===== src/rtl/audio_synth.sv =====
// Sequenced square-wave tone generator: a 16-step note ROM drives a phase
// accumulator whose MSB selects +/- half-envelope around the 8'h80 midpoint.
module audio_synth #(
    parameter int SAMPLE_DIV   = 256,
    parameter int STEP_SAMPLES = 6144,
    parameter int ENV_DIV      = 24
) (
    input  logic       clk,
    input  logic       rst_n,
    input  logic       enable,
    output logic [7:0] sample,
    output logic       sample_valid,
    output logic [3:0] step_idx
);

    localparam int DW = $clog2(SAMPLE_DIV);
    localparam int SW = (STEP_SAMPLES > 1) ? $clog2(STEP_SAMPLES) : 1;
    localparam int EW = (ENV_DIV > 1) ? $clog2(ENV_DIV) : 1;

    localparam logic [DW-1:0] DIV_LAST  = DW'(SAMPLE_DIV - 1);
    localparam logic [SW-1:0] STEP_LAST = SW'(STEP_SAMPLES - 1);
    localparam logic [EW-1:0] ENV_LAST  = EW'(ENV_DIV - 1);

    logic [DW-1:0] div_cnt;
    logic [15:0]   phase;
    logic [SW-1:0] sample_cnt;
    logic [EW-1:0] env_cnt;
    logic [7:0]    env;

    logic          tick;
    logic          step_end;
    logic [15:0]   inc;
    logic [15:0]   phase_n;
    logic [7:0]    half;
    logic [7:0]    sample_n;
    logic [3:0]    next_idx;
    logic [15:0]   next_inc;

    // Phase increment per sequencer step; zero entries are rests.
    function automatic logic [15:0] note_rom(input logic [3:0] idx);
        case (idx)
            4'd0:    note_rom = 16'd293;
            4'd2:    note_rom = 16'd329;
            4'd4:    note_rom = 16'd369;
            4'd6:    note_rom = 16'd391;
            4'd8:    note_rom = 16'd439;
            4'd10:   note_rom = 16'd391;
            4'd12:   note_rom = 16'd369;
            4'd14:   note_rom = 16'd329;
            default: note_rom = 16'd0;
        endcase
    endfunction

    always_comb begin
        tick     = enable && (div_cnt == DIV_LAST);
        step_end = (sample_cnt == STEP_LAST);
        inc      = note_rom(step_idx);
        phase_n  = phase + inc;
        half     = {1'b0, env[7:1]};
        sample_n = phase_n[15] ? (8'h80 + half) : (8'h80 - half);
        next_idx = step_idx + 4'd1;
        next_inc = note_rom(next_idx);
    end

    always_ff @(posedge clk) begin
        if (!rst_n) begin
            div_cnt      <= '0;
            phase        <= 16'h0000;
            sample_cnt   <= '0;
            env_cnt      <= '0;
            env          <= 8'hFF;
            step_idx     <= 4'd0;
            sample       <= 8'h80;
            sample_valid <= 1'b0;
        end else if (!enable) begin
            sample       <= 8'h80;
            sample_valid <= 1'b0;
        end else begin
            sample_valid <= tick;
            div_cnt      <= (div_cnt == DIV_LAST) ? '0 : div_cnt + DW'(1);
            if (tick) begin
                // Emitted sample always reflects the step that is ending.
                sample <= sample_n;
                if (step_end) begin
                    sample_cnt <= '0;
                    step_idx   <= next_idx;
                    phase      <= 16'h0000;
                    env_cnt    <= '0;
                    env        <= (next_inc != 16'd0) ? 8'hFF : 8'h00;
                end else begin
                    phase      <= phase_n;
                    sample_cnt <= sample_cnt + SW'(1);
                    if (env_cnt == ENV_LAST) begin
                        env_cnt <= '0;
                        env     <= (env != 8'h00) ? env - 8'h01 : 8'h00;
                    end else begin
                        env_cnt <= env_cnt + EW'(1);
                    end
                end
            end
        end
    end

endmodule

===== config.mk =====
export PLATFORM = ihp-sg13g2
export DESIGN_NAME = audio_synth
export DESIGN_NICKNAME = d
export VERILOG_FILES = /design/src/rtl/audio_synth.sv
export SDC_FILE = /design/constraint.sdc
export NUM_CORES = 1
export LEC_CHECK = 0
export ABC_AREA = 0
export BUFFER_PORTS_ARGS = -buffer_cell sg13g2_buf_2
export CORE_MARGIN = 25
export CORE_UTILIZATION = 45
export DETAILED_ROUTE_END_ITERATION = 7
export HOLD_SLACK_MARGIN = 0.03
export SLEW_MARGIN = 20
export SYNTH_ARGS = -nofsm -noshare
export SYNTH_HDL_FRONTEND = slang
export SYNTH_SLANG_ARGS = --single-unit
export TNS_END_PERCENT = 30

===== constraint.sdc =====
create_clock -name clk -period 3.9 [get_ports clk]
set_input_delay 0 -clock clk [delete_from_list [all_inputs] [get_ports clk]]
set_output_delay 0 -clock clk [all_outputs]
set_load 0.02 [all_outputs]

### After elaboration in Yosys (flattened, before gate mapping)

Memories as Yosys holds them, arrays and structs flattened. A register that Yosys moved wholly into a read port is not among the register bits.
Index checks and enable logic that the tools add are counted.

| operators by class | value |
|---|---|
| equality and inequality tests | 3 |
| add/sub/neg operators | 8 |
| mux-type cells | 12 |
| reductions and logical operators | 8 |

Operator list:

| operator | count |
|---|---|
| two-way mux 8 bit | 6 |
| adder 16 bit | 1 |
| two-way mux 16 bit | 1 |
| nonzero test 16 bit | 1 |
| adder 13 x 1 -> 13 bit, second input constant | 1 |
| == test 13 bit, second input constant | 1 |
| two-way mux 13 bit | 1 |
| two-way mux 5 bit | 2 |
| adder 8 x 1 -> 8 bit, second input constant | 1 |
| adder 8 x 7 -> 8 bit, first input constant | 1 |
| == test 8 bit, second input constant | 1 |
| two-way mux 4 bit | 2 |
| nonzero test 8 bit | 1 |
| subtractor 8 x 1 -> 8 bit, second input constant | 1 |
| subtractor 8 x 7 -> 8 bit, first input constant | 1 |
| AND reduction 3 bit | 2 |
| adder 5 x 1 -> 5 bit, second input constant | 1 |
| == test 5 bit, second input constant | 1 |
| adder 4 x 1 -> 4 bit, second input constant | 1 |
| AND reduction 2 bit | 2 |
| nonzero test 2 bit | 1 |
| logical AND 1 bit | 1 |

| storage, ports and cells | value |
|---|---|
| memory bits (read-only) | 288 |
| register bits after elaboration | 63 |
| bits of input ports | 3 |
| output and inout port bits | 13 |
| logic and storage cells | 41 |
| memories kept | 2 |

Memories:

| memory | depth | width | rd ports | clocked after memory_dff | write ports | RTL line | text |
|---|---|---|---|---|---|---|---|
| (no name shown) | 16 | 9 | 1 | 1 | 0 | 41 | `case (idx)` |
| (no name shown) | 16 | 9 | 1 | 0 | 0 | 41 |  |

### Longest topological paths before layout

Gate-level depths: netlist (run 1).

| depth | value |
|---|---|
| depth in word-level cells | 5 |
| gate-level depth with buffers | 12 |
| gate-level depth less buffers | 8 |

### Worst setup path before layout (run 1)

No wires, ideal clock.

| path | value |
|---|---|
| path type | register -> register |
| start | reg, netlist name inc[0] |
| end | reg sample[5] |
| cell stages (with the launch flop) | 11 |
| data arrival time | 1.358 ns |
| setup time | 0.135 ns |
| slack | 2.408 ns |
| required time | 3.765 ns |
| clock period less this slack | 1.492 ns |
| cells stage by stage | dfrbpq_1 -> buf_8 -> a22oi_1 -> nor4_2 -> o21ai_1 -> o21ai_1 -> and4_1 -> buf_8 -> and2_2 -> nor4_1 -> nor4_2 |

| between the ends | value |
|---|---|
| cells in the longest elaborated chain, start to end | 2 |

RTL lines:

| what | RTL line | text |
|---|---|---|
| adder 16 bit | 58 | `phase_n = phase + inc;` |
| two-way mux 8 bit | 60 | `sample_n = phase_n[15] ? (8'h80 + half) : (8'h80 - half);` |
| to (signal assigned) | 83 | `sample <= sample_n;` |
| to (decl) | 11 | `output logic [7:0] sample,` |

No other way between the ends.
A chain may end at the register's enable or synchronous reset.

### Worst setup path after layout (run 1)

| path | value |
|---|---|
| start | reg div_cnt[1] |
| end | reg sample[2] |

| between the ends | value |
|---|---|
| cells in the longest elaborated chain, start to end | 2 |

RTL lines:

| what | RTL line | text |
|---|---|---|
| from (decl) | 24 | `logic [DW-1:0] div_cnt;` |
| from (signal assigned) | 80 | `div_cnt <= (div_cnt == DIV_LAST) ? '0 : div_cnt + DW'(1);` |
| == test 8 bit | 55 | `tick = enable && (div_cnt == DIV_LAST);` |
| logical AND 1 bit | 55 |  |

No other way between the ends.

==> flow_summary_export.csv, run 1 <==
group,metric,value,unit
logic_synthesis,netlist_instances,532,
clock_tree,root_buffer,"buf_4",
clock_tree,numCtsBuffers,17,
finish,stdcell_count,631,
route,via_per_inst,5.81,
finish,area_delta_synth_final,11.8,%
finish,antennaDiodeCount,0,
finish,drive_above_1_share,6.97,%
power_and_ir_drop,p_leak,0.539,uW
placement,io_buffers,15,
placement,gp_congestion,0.466,
route,drc,0,
logic_synthesis,ys_ff_latch,70,
finish,nets,626,
timing,tightest_slew,0.387,ns
floorplan,die_w,182,microns
global_route,grt.metal3_usage,8.36,%
power_and_ir_drop,total_power,1500,uW
clock_tree,clock_latency,0.34,ns
route,wl_metal3,5370,microns
floorplan,core-area,16900,sq um
route,dr_total_vias,3665,
clock_tree,clock-sinks,70,
hold_path,hold_class,"in2reg",
finish,fin_area,8770,sq um
setup_path,cp-start-kind,"flop",
logic_synthesis,synth_top_cell_area_share,43.7,%
timing,slew_violations,0,
clock_tree,clock_path_buffers,2,
route,wl_metal2,7170,microns
setup_path,timing.critical_path.buf_inv,4,
floorplan,initial_core_util,46.4,%
floorplan,die_area,33100,sq um
placement,dpl_cell_area,8290,sq um
setup_path,worstRegToRegCells,11,
timing,tns,0,ns
timing,hold_ws,0.231,ns
setup_path,crit_family,"simple AND/OR/NAND/NOR gates",
logic_synthesis,synth_area,7840,sq um
route,dr.pass1.iters,4,
logic_synthesis,netlist-cell-type-count,34,
clock_tree,h-tree-depth,4,
timing,maxSlewHeadroom,84.6,%
setup_path,end_kind,"flop",
timing,finalClockSkew,0.00793,ns
timing,setup_viol,0,
clock_tree,clkTransAtPathRegs,0.03,ns
setup_path,arrival,2.35,ns
global_route,first_global_vias,3691,
clock_tree,cts_tree,"done",
status,status,"complete, but fails checks",
timing,hold_violations,0,
route,wl_per_cell,20.4,microns
floorplan,die_y,182,microns
logic_synthesis,synth_top_cell_by_area,"dfrbpq_1",
status,violations,"max-fanout violations",
power_and_ir_drop,power_density,172,nW/um^2
floorplan,tapCellCount,0,
global_route,grt_remaining_overflow,0,
timing,finalCriticalPeriod,2.14,ns
global_route,grt.metal2_usage,14.5,%
setup_path,cp.required,4.12,ns
floorplan,rows,34,
setup_path,crit_slowest_cell,"and2_1",
timing,drv_fanout,1,
global_route,grt_max_degree,17,
logic_synthesis,synthFlopType,"dfrbpq_1",
global_route,grt.total_usage,5.56,%
timing,timing.final.crit_share,54.7,%
floorplan,boundaryPins,16,
clock_tree,postCtsSetupRepairBufs,0,
route,wl_metal4,346,microns
global_route,metal4_usage,0.0672,%
timing,max_freq,0.468,GHz
clock_tree,cts_resized,0,
route,wl,12900,microns
route,antenna_left,0,
hold_path,holdPathStages,3,
placement,dp.cells,602,
setup_path,critPathMaxStageDelay,0.25,ns
logic_synthesis,syn_avg_cell_area,14.7,sq um
logic_synthesis,seq_area_frac_synth,43.7,%
flow_run,drv_cap,0,
placement,dpl.hpwl,9790,microns
logic_synthesis,yosys_warnings,1,
setup_path,path_class,"reg2reg",
setup_path,path_max_fanout,8,
global_route,grt-busiest-layer,"Metal2",
global_route,antenna_found_initial,0,
logic_synthesis,synth.top_cells.by_area,"dfrbpq_1 (44%), o21ai_1 (7.6%), nor2_1 (5.6%), nand2_1 (5.2%), xnor2_1 (3.3%)",
setup_path,cp.depth,11,
finish,layout_common_cells,"dfrbpq_1 (70), tiehi (70), o21ai_1 (66)",
global_route,grt_pass1_wl,21900,microns
setup_path,worstPathCellList,"nand4_1, nor3_1, and2_1, buf_1, buf_1, buf_1, buf_1, nand4_1, a22oi_1, nand3b_1, nor3_1",
setup_path,crit_top_cell,"buf_1",
timing,rsz0062_at_grt,"false",
power_and_ir_drop,ir_drop,2.63,mV
route,drt_iter0_markers,213,
-- synth_stat cells (13+ instances only) --
library cell / instances
a21oi_1: 25
dfrbpq_1: 70
a22oi_1: 14
nand2_1: 56
and2_1: 14
o21ai_1: 66
inv_1: 13
nor3_1: 21
xnor2_1: 18
nand3_1: 24
nand4_1: 14
nor2_1: 60
buf_1: 26
buf_2: 15
-- worst paths after layout --
check	slack [ns]	end	start
max	1.76	sample[2]	div_cnt[1]
min	0.23	env[4]	rst_n
max reg2reg	1.76	sample[2]	div_cnt[1]
min reg2reg	0.29	phase[10]	phase[10]
-- what timing repair did --
item | in CTS | in global routing
endpoints found under the setup margin | 0 | 0
hold endpoints to repair | 14 | 0
hold buffers | 2 | 0
-- metal layers --
metal | up-vias | part of all wire [%]
Metal5 | - | 0
Metal4 | 0 | 2.7
Metal1 | 2007 | -
Metal2 | 1588 | 56
Metal3 | 70 | 42
-- registers in the layout, indices dropped and copies added (netlist names) --
name	flops
sample	8
sample_cnt	13
inc	7
env	8
step_idx	4
env_cnt	5
sample_valid	1
div_cnt	8
phase	16
-- stage by stage --
step | util [%] | setup slack (ns)
after floorplan | - | 2.41
after global placement | 49.0 | 1.92
after detailed placement | 49.0 | 1.77
after CTS | 51.9 | 1.76
after global routing | 51.9 | 1.54
final | 51.9 | 1.76
-- logic make-up after synthesis --
group	synth area share, %
AND/OR/NAND/NOR	29.9
flip-flops	43.7
AO/OA/AOI/OAI	14.1
buffers and inverters	6.32
multiplexers	0.231
XOR/XNOR	5.55
other	0.0926
-- cell type report --
cell class / instances / area, sq um
multi-input combinational: 402 / 3910
timing repair buffer: 49 / 401
fill: 1004 / 8140
sequential: 70 / 3430
clock inverter: 10 / 54.4
inverter: 13 / 70.8
clock buffer: 17 / 392
tie: 70 / 508
-- worst min-delay path, delay by kind of cell --
kind / cells / cell delay, ns
compound gates: 1 / 0.06
buf+inv: 2 / 0.47
-- report_power, final --
| part | internal [uW] | total (uW) | switching, uW |
|---|---|---|---|
| Clock | 317 | 524 | 207 |
| Sequential | 955 | 957 | 1.45 |
| Combinational | 5.41 | 24.0 | 18.6 |
| Total | 1280 | 1500 | 227 |
No activity file was read; power rests on OpenSTA's default activity.
==> run 2: changes to the inputs <==
- clock period: 3.9 -> 1.8 ns (I/O delays scaled with it)
==> run 2 against run 1 <==
The run still ends with max-fanout violations unresolved; routed wire length fell by 1.8%; non-clock buffer count rose by 19; first-iteration DRC count fell by 15%; register-to-register slack got worse by 1.6 ns; die area did not move; largest cell class unchanged.
==> flow_summary_export.csv, run 2 (synthesis gave the netlist of run 1 again) <==
group,metric,value,unit
status,status,"complete, but fails checks",
route,via_per_inst,5.81,
finish,reg.largest.list,"phase: 16 flops, sample_cnt: 13 flops",
status,violations,"max-fanout violations",
clock_tree,clock_path_buffers,2,
setup_path,end_kind,"flop",
global_route,grt_remaining_overflow,0,
placement,gp_congestion,0.466,
timing,max_freq,0.600,GHz
power_and_ir_drop,pwr-share-clk,34.9,%
route,drt_iter0_markers,182,
placement,place_ws,0.126,ns
power_and_ir_drop,seqPwrFrac,63.5,%
floorplan,tapCellCount,0,
timing,maxSlewHeadroom,87.3,%
floorplan,boundaryPins,16,
power_and_ir_drop,total_power,3260,uW
setup_path,cp-start-kind,"flop",
timing,timing.final.crit_share,92.7,%
clock_tree,numCtsBuffers,17,
floorplan,rows,34,
finish,area_delta_synth_final,14.1,%
route,dr.pass1.iters,4,
floorplan,initial_core_util,46.4,%
timing,tightest_slew,0.319,ns
clock_tree,clkTransAtPathRegs,0.03,ns
clock_tree,clock_latency,0.33,ns
timing,tns,0,ns
clock_tree,h-tree-depth,4,
timing,finalCriticalPeriod,1.67,ns
finish,layout_common_cells,"dfrbpq_1 (70), tiehi (70), o21ai_1 (66)",
floorplan,die_y,182,microns
finish,drive_above_1_share,8.46,%
finish,largest_reg_flops,16,
timing,slew_violations,0,
setup_path,path_class,"reg2reg",
route,drc,0,
route,wl,12700,microns
global_route,grt.total_usage,5.41,%
global_route,first_global_vias,3705,
route,antenna_left,0,
power_and_ir_drop,internal-power,2770,uW
setup_path,path_max_fanout,7,
timing,rsz0062_at_grt,"true",
flow_run,drv_cap,0,
timing,fin_ws,0.132,ns
setup_path,arrival,1.88,ns
finish,nFillCells,994,
finish,top_register,"phase",
placement,dpl_cell_area,8430,sq um
floorplan,die_w,182,microns
setup_path,cp.required,2.01,ns
global_route,grt_pass1_wl,21500,microns
timing,setup_viol,0,
placement,dpl.hpwl,9520,microns
route,dr_total_vias,3777,
timing,finalClockSkew,0.00791,ns
clock_tree,cts_tree,"done",
floorplan,core-area,16900,sq um
power_and_ir_drop,pwr-share-comb,1.6,%
power_and_ir_drop,power_density,365,nW/um^2
power_and_ir_drop,p_leak,0.530,uW
clock_tree,root_buffer,"buf_4",
finish,fin_area,8940,sq um
floorplan,die_area,33100,sq um
setup_path,crit_family,"simple AND/OR/NAND/NOR gates",
timing,drv_fanout,1,
placement,io_buffers,15,
power_and_ir_drop,ir_drop,5.06,mV
setup_path,timing.critical_path.buf_inv,2,
finish,nets,645,
hold_path,hold_class,"in2reg",
finish,antennaDiodeCount,0,
setup_path,critPathMaxStageDelay,0.27,ns
setup_path,crit_slowest_cell,"and4_2",
setup_path,worstPathCellList,"a22oi_1, nor4_2, o21ai_1, o21ai_1, and4_2, buf_2, buf_1, nand3_1, nand3b_1, nor3_1",
power_and_ir_drop,swShare,15.2,%
global_route,grt_max_degree,17,
timing,hold_violations,0,
power_and_ir_drop,power.net_switching,495,uW
route,wl_per_cell,19.5,microns
setup_path,crit_top_cell,"o21ai_1",
global_route,antenna_found_initial,0,
clock_tree,clock-sinks,70,
[run 2: layout make-up]
type / instances / area (sq um) / share of cell area, %
clock inverters: 10 / 54.4 / 0.609
tie cells: 70 / 508 / 5.68
repair buffers: 68 / 575 / 6.43
flip-flops and latches: 70 / 3430 / 38.3
inverters: 13 / 70.8 / 0.791
clock buffers: 17 / 392 / 4.38
multi-input cells: 402 / 3920 / 43.8
[run 2: timing repair]
action | in CTS | in global routing
setup buffers | 0 | 3
setup endpoints to repair | 0 | 10
endpoints found under the hold margin | 16 | 0
hold buffers | 2 | 0
resized for setup | 0 | 2
[run 2: worst min-delay path, delay by kind of cell]
kind          cells  cell delay [ns]
simple gates      1             0.07
buf+inv           2             0.46
[run 2: stage by stage]
| stage | utilization (%) | instances | hold WS (ns) |
|---|---|---|---|
| after detailed placement | 49.9 | 618 | 0.194 |
| after global placement | 49.9 | 618 | 0.192 |
| after CTS | 52.7 | 647 | 0.220 |
| final | 52.9 | 650 | 0.232 |
| after floorplan | - | 601 | 0.192 |
| after global routing | 52.9 | 650 | 0.216 |
[run 2: metal layers]
| layer | wire length [microns] | global-route usage, % |
|---|---|---|
| Metal2 | 6610 | 13.8 |
| Metal3 | 5430 | 8.33 |
| Metal4 | 608 | 0.108 |
| Metal5 | 0 | 0 |
[run 2: final timing paths]
path                  start             to  slack (ns)  cells past startpoint
hold / removal        rst_n  sample_cnt[8]        0.23                      3
setup reg to reg   phase[0]      sample[1]        0.13                     10
hold reg to reg   sample[0]      sample[0]        0.29                      2
setup / recovery   phase[0]      sample[1]        0.13                     10
[run 2: power by group through the flow]
stage	registers (uW)	logic [uW]	clock network [uW]
2_1_floorplan	2090	38.0	0
3_3_place_gp	2090	47.9	0
3_5_place_dp	2090	47.7	0
4_1_cts	2070	50.7	1180
5_1_grt	2070	61.8	1250
6_report	2070	52.0	1140
==> run 3: changes to the inputs <==
- clock period: 1.8 -> 1.4 ns (I/O delays scaled with it)
==> run 3 against run 2 <==
The run ends with max-fanout violations, negative setup slack unresolved; clock skew is 0.0025 ns lower; final cell count is 12% higher; final area is 8.7% higher; sequential share of layout area is 2.9 points lower; hold slack better by 0.066 ns; largest cell class unchanged.
==> flow_summary_export.csv, run 3 (synthesis gave the netlist of run 1 again) <==
group,metric,value,unit
status,status,"complete, but fails checks",
status,violations,"max-fanout violations, negative setup slack",
power_and_ir_drop,total_power,4210,uW
floorplan,boundaryPins,16,
setup_path,cp-start-kind,"flop",
route,wl_per_cell,19.4,microns
finish,antennaDiodeCount,0,
floorplan,die_area,33100,sq um
timing,finalClockSkew,0.00536,ns
timing,max_freq,0.676,GHz
finish,area_delta_synth_final,24.0,%
floorplan,die_w,182,microns
route,dr_total_vias,4078,
route,drt_iter0_markers,184,
timing,setup_viol,9,
placement,dpl_cell_area,8860,sq um
flow_run,drv_cap,0,
setup_path,path_class,"reg2reg",
clock_tree,root_buffer,"buf_4",
floorplan,tapCellCount,0,
finish,final_common_cell,"buf_1",
setup_path,end_kind,"flop",
global_route,grt_pass1_wl,22700,microns
setup_path,arrival,1.70,ns
timing,slew_violations,0,
global_route,first_global_vias,3937,
finish,drive_above_1_share,14.1,%
placement,gp_congestion,0.467,
power_and_ir_drop,ir_drop,6.37,mV
floorplan,die_y,182,microns
global_route,antenna_found_initial,0,
route,via_per_inst,5.62,
timing,drv_fanout,1,
power_and_ir_drop,p_leak,0.491,uW
placement,dpl.hpwl,10400,microns
timing,maxSlewHeadroom,89.9,%
clock_tree,h-tree-depth,4,
floorplan,rows,34,
setup_path,path_max_fanout,3,
placement,io_buffers,15,
timing,timing.final.crit_share,106,%
timing,tightest_slew,0.253,ns
clock_tree,clock_latency,0.34,ns
finish,reg.largest.list,"phase: 16 flops, sample_cnt: 13 flops",
clock_tree,cts_tree,"done",
finish,utilization,57.5,%
clock_tree,clock-sinks,70,
finish,layout_common_cells,"buf_1 (99), tiehi (70), o21ai_1 (66)",
global_route,grt_remaining_overflow,0,
floorplan,initial_core_util,46.4,%
hold_path,hold_class,"reg2reg",
global_route,grt.total_usage,5.71,%
finish,fin_area,9720,sq um
finish,nets,720,
clock_tree,clock_path_buffers,2,
clock_tree,clkTransAtPathRegs,0.03,ns
timing,fin_ws,-0.0799,ns
route,drc,0,
placement,place_ws,-0.0832,ns
setup_path,cp.required,1.62,ns
finish,largest_reg_flops,16,
timing,rsz0062_at_grt,"true",
floorplan,core-area,16900,sq um
power_and_ir_drop,power_density,433,nW/um^2
timing,finalCriticalPeriod,1.48,ns
clock_tree,numCtsBuffers,17,
timing,hold_violations,0,
global_route,grt_max_degree,17,
route,antenna_left,0,
finish,top_register,"phase",
route,wl,14100,microns
route,dr.pass1.iters,4,
## run 3: cell types whose count changed in the layout (fill, tap and decap cells not counted), moves of 9 or more
cell      previous run  this run
buf_1               42        99
buf_2               22        34
dfrbpq_1            70        61
dfrbpq_2             0         9
## run 3: worst paths after layout
check | endpoint | depth (start not counted) | startpoint | slack [ns]
hold / removal | sample[0] | 2 | sample[0] | 0.30
setup reg to reg | div_cnt[3] | 16 | div_cnt[2] | -0.08
hold reg to reg | sample[0] | 2 | sample[0] | 0.30
setup / recovery | div_cnt[3] | 16 | div_cnt[2] | -0.08
## run 3: power breakdown
group	internal, uW	switching, uW
registers	2660	2.41
clock network	882	587
logic	20.5	56.2
total	3570	646
## run 3: metal layers
layer	up-vias	wire, microns	track usage (%)
Metal5	-	0	0
Metal2	1796	7780	14.8
Metal1	2195	-	-
Metal4	0	414	0
Metal3	87	5850	8.70
## run 3: through the flow
step / hold slack (ns) / setup TNS (ns) / std cells
6_report: 0.298 / -0.221 / 725
5_1_grt: 0.297 / -2.54 / 725
4_1_cts: 0.282 / -0.0855 / 704
3_5_place_dp: 0.244 / -0.604 / 669
3_3_place_gp: 0.248 / -0.0118 / 669
2_1_floorplan: 0.192 / -0.0711 / 601
## run 3: critical path, cell delays in order (launching register included)
cell	delay (ns)
dfrbpq_2	0.19
and4_1	0.17
buf_1	0.08
buf_1	0.08
buf_1	0.07
buf_1	0.06
buf_1	0.07
buf_1	0.06
buf_1	0.07
buf_1	0.07
buf_1	0.07
buf_1	0.06
buf_1	0.06
buf_1	0.07
buf_1	0.07
xnor2_1	0.08
nor2_1	0.04
## run 3: timing repair
item                                    CTS  global route
hold buffers                              2             0
endpoints found under the hold margin     7             0
endpoints found under the setup margin   19            46
setup buffers                             6            22
resized for setup                        18            28
pin swaps                                 6            29
## run 3: cell type report
cell class | instances | area [sq um]
Fill cell | 954 | 7180
Clock inverter | 10 | 54.4
Timing Repair Buffer | 143 | 1230
Tie cell | 70 | 508
Inverter | 13 | 70.8
Sequential cell | 70 | 3450
Multi-Input combinational cell | 402 | 4020
Clock buffer | 17 | 392
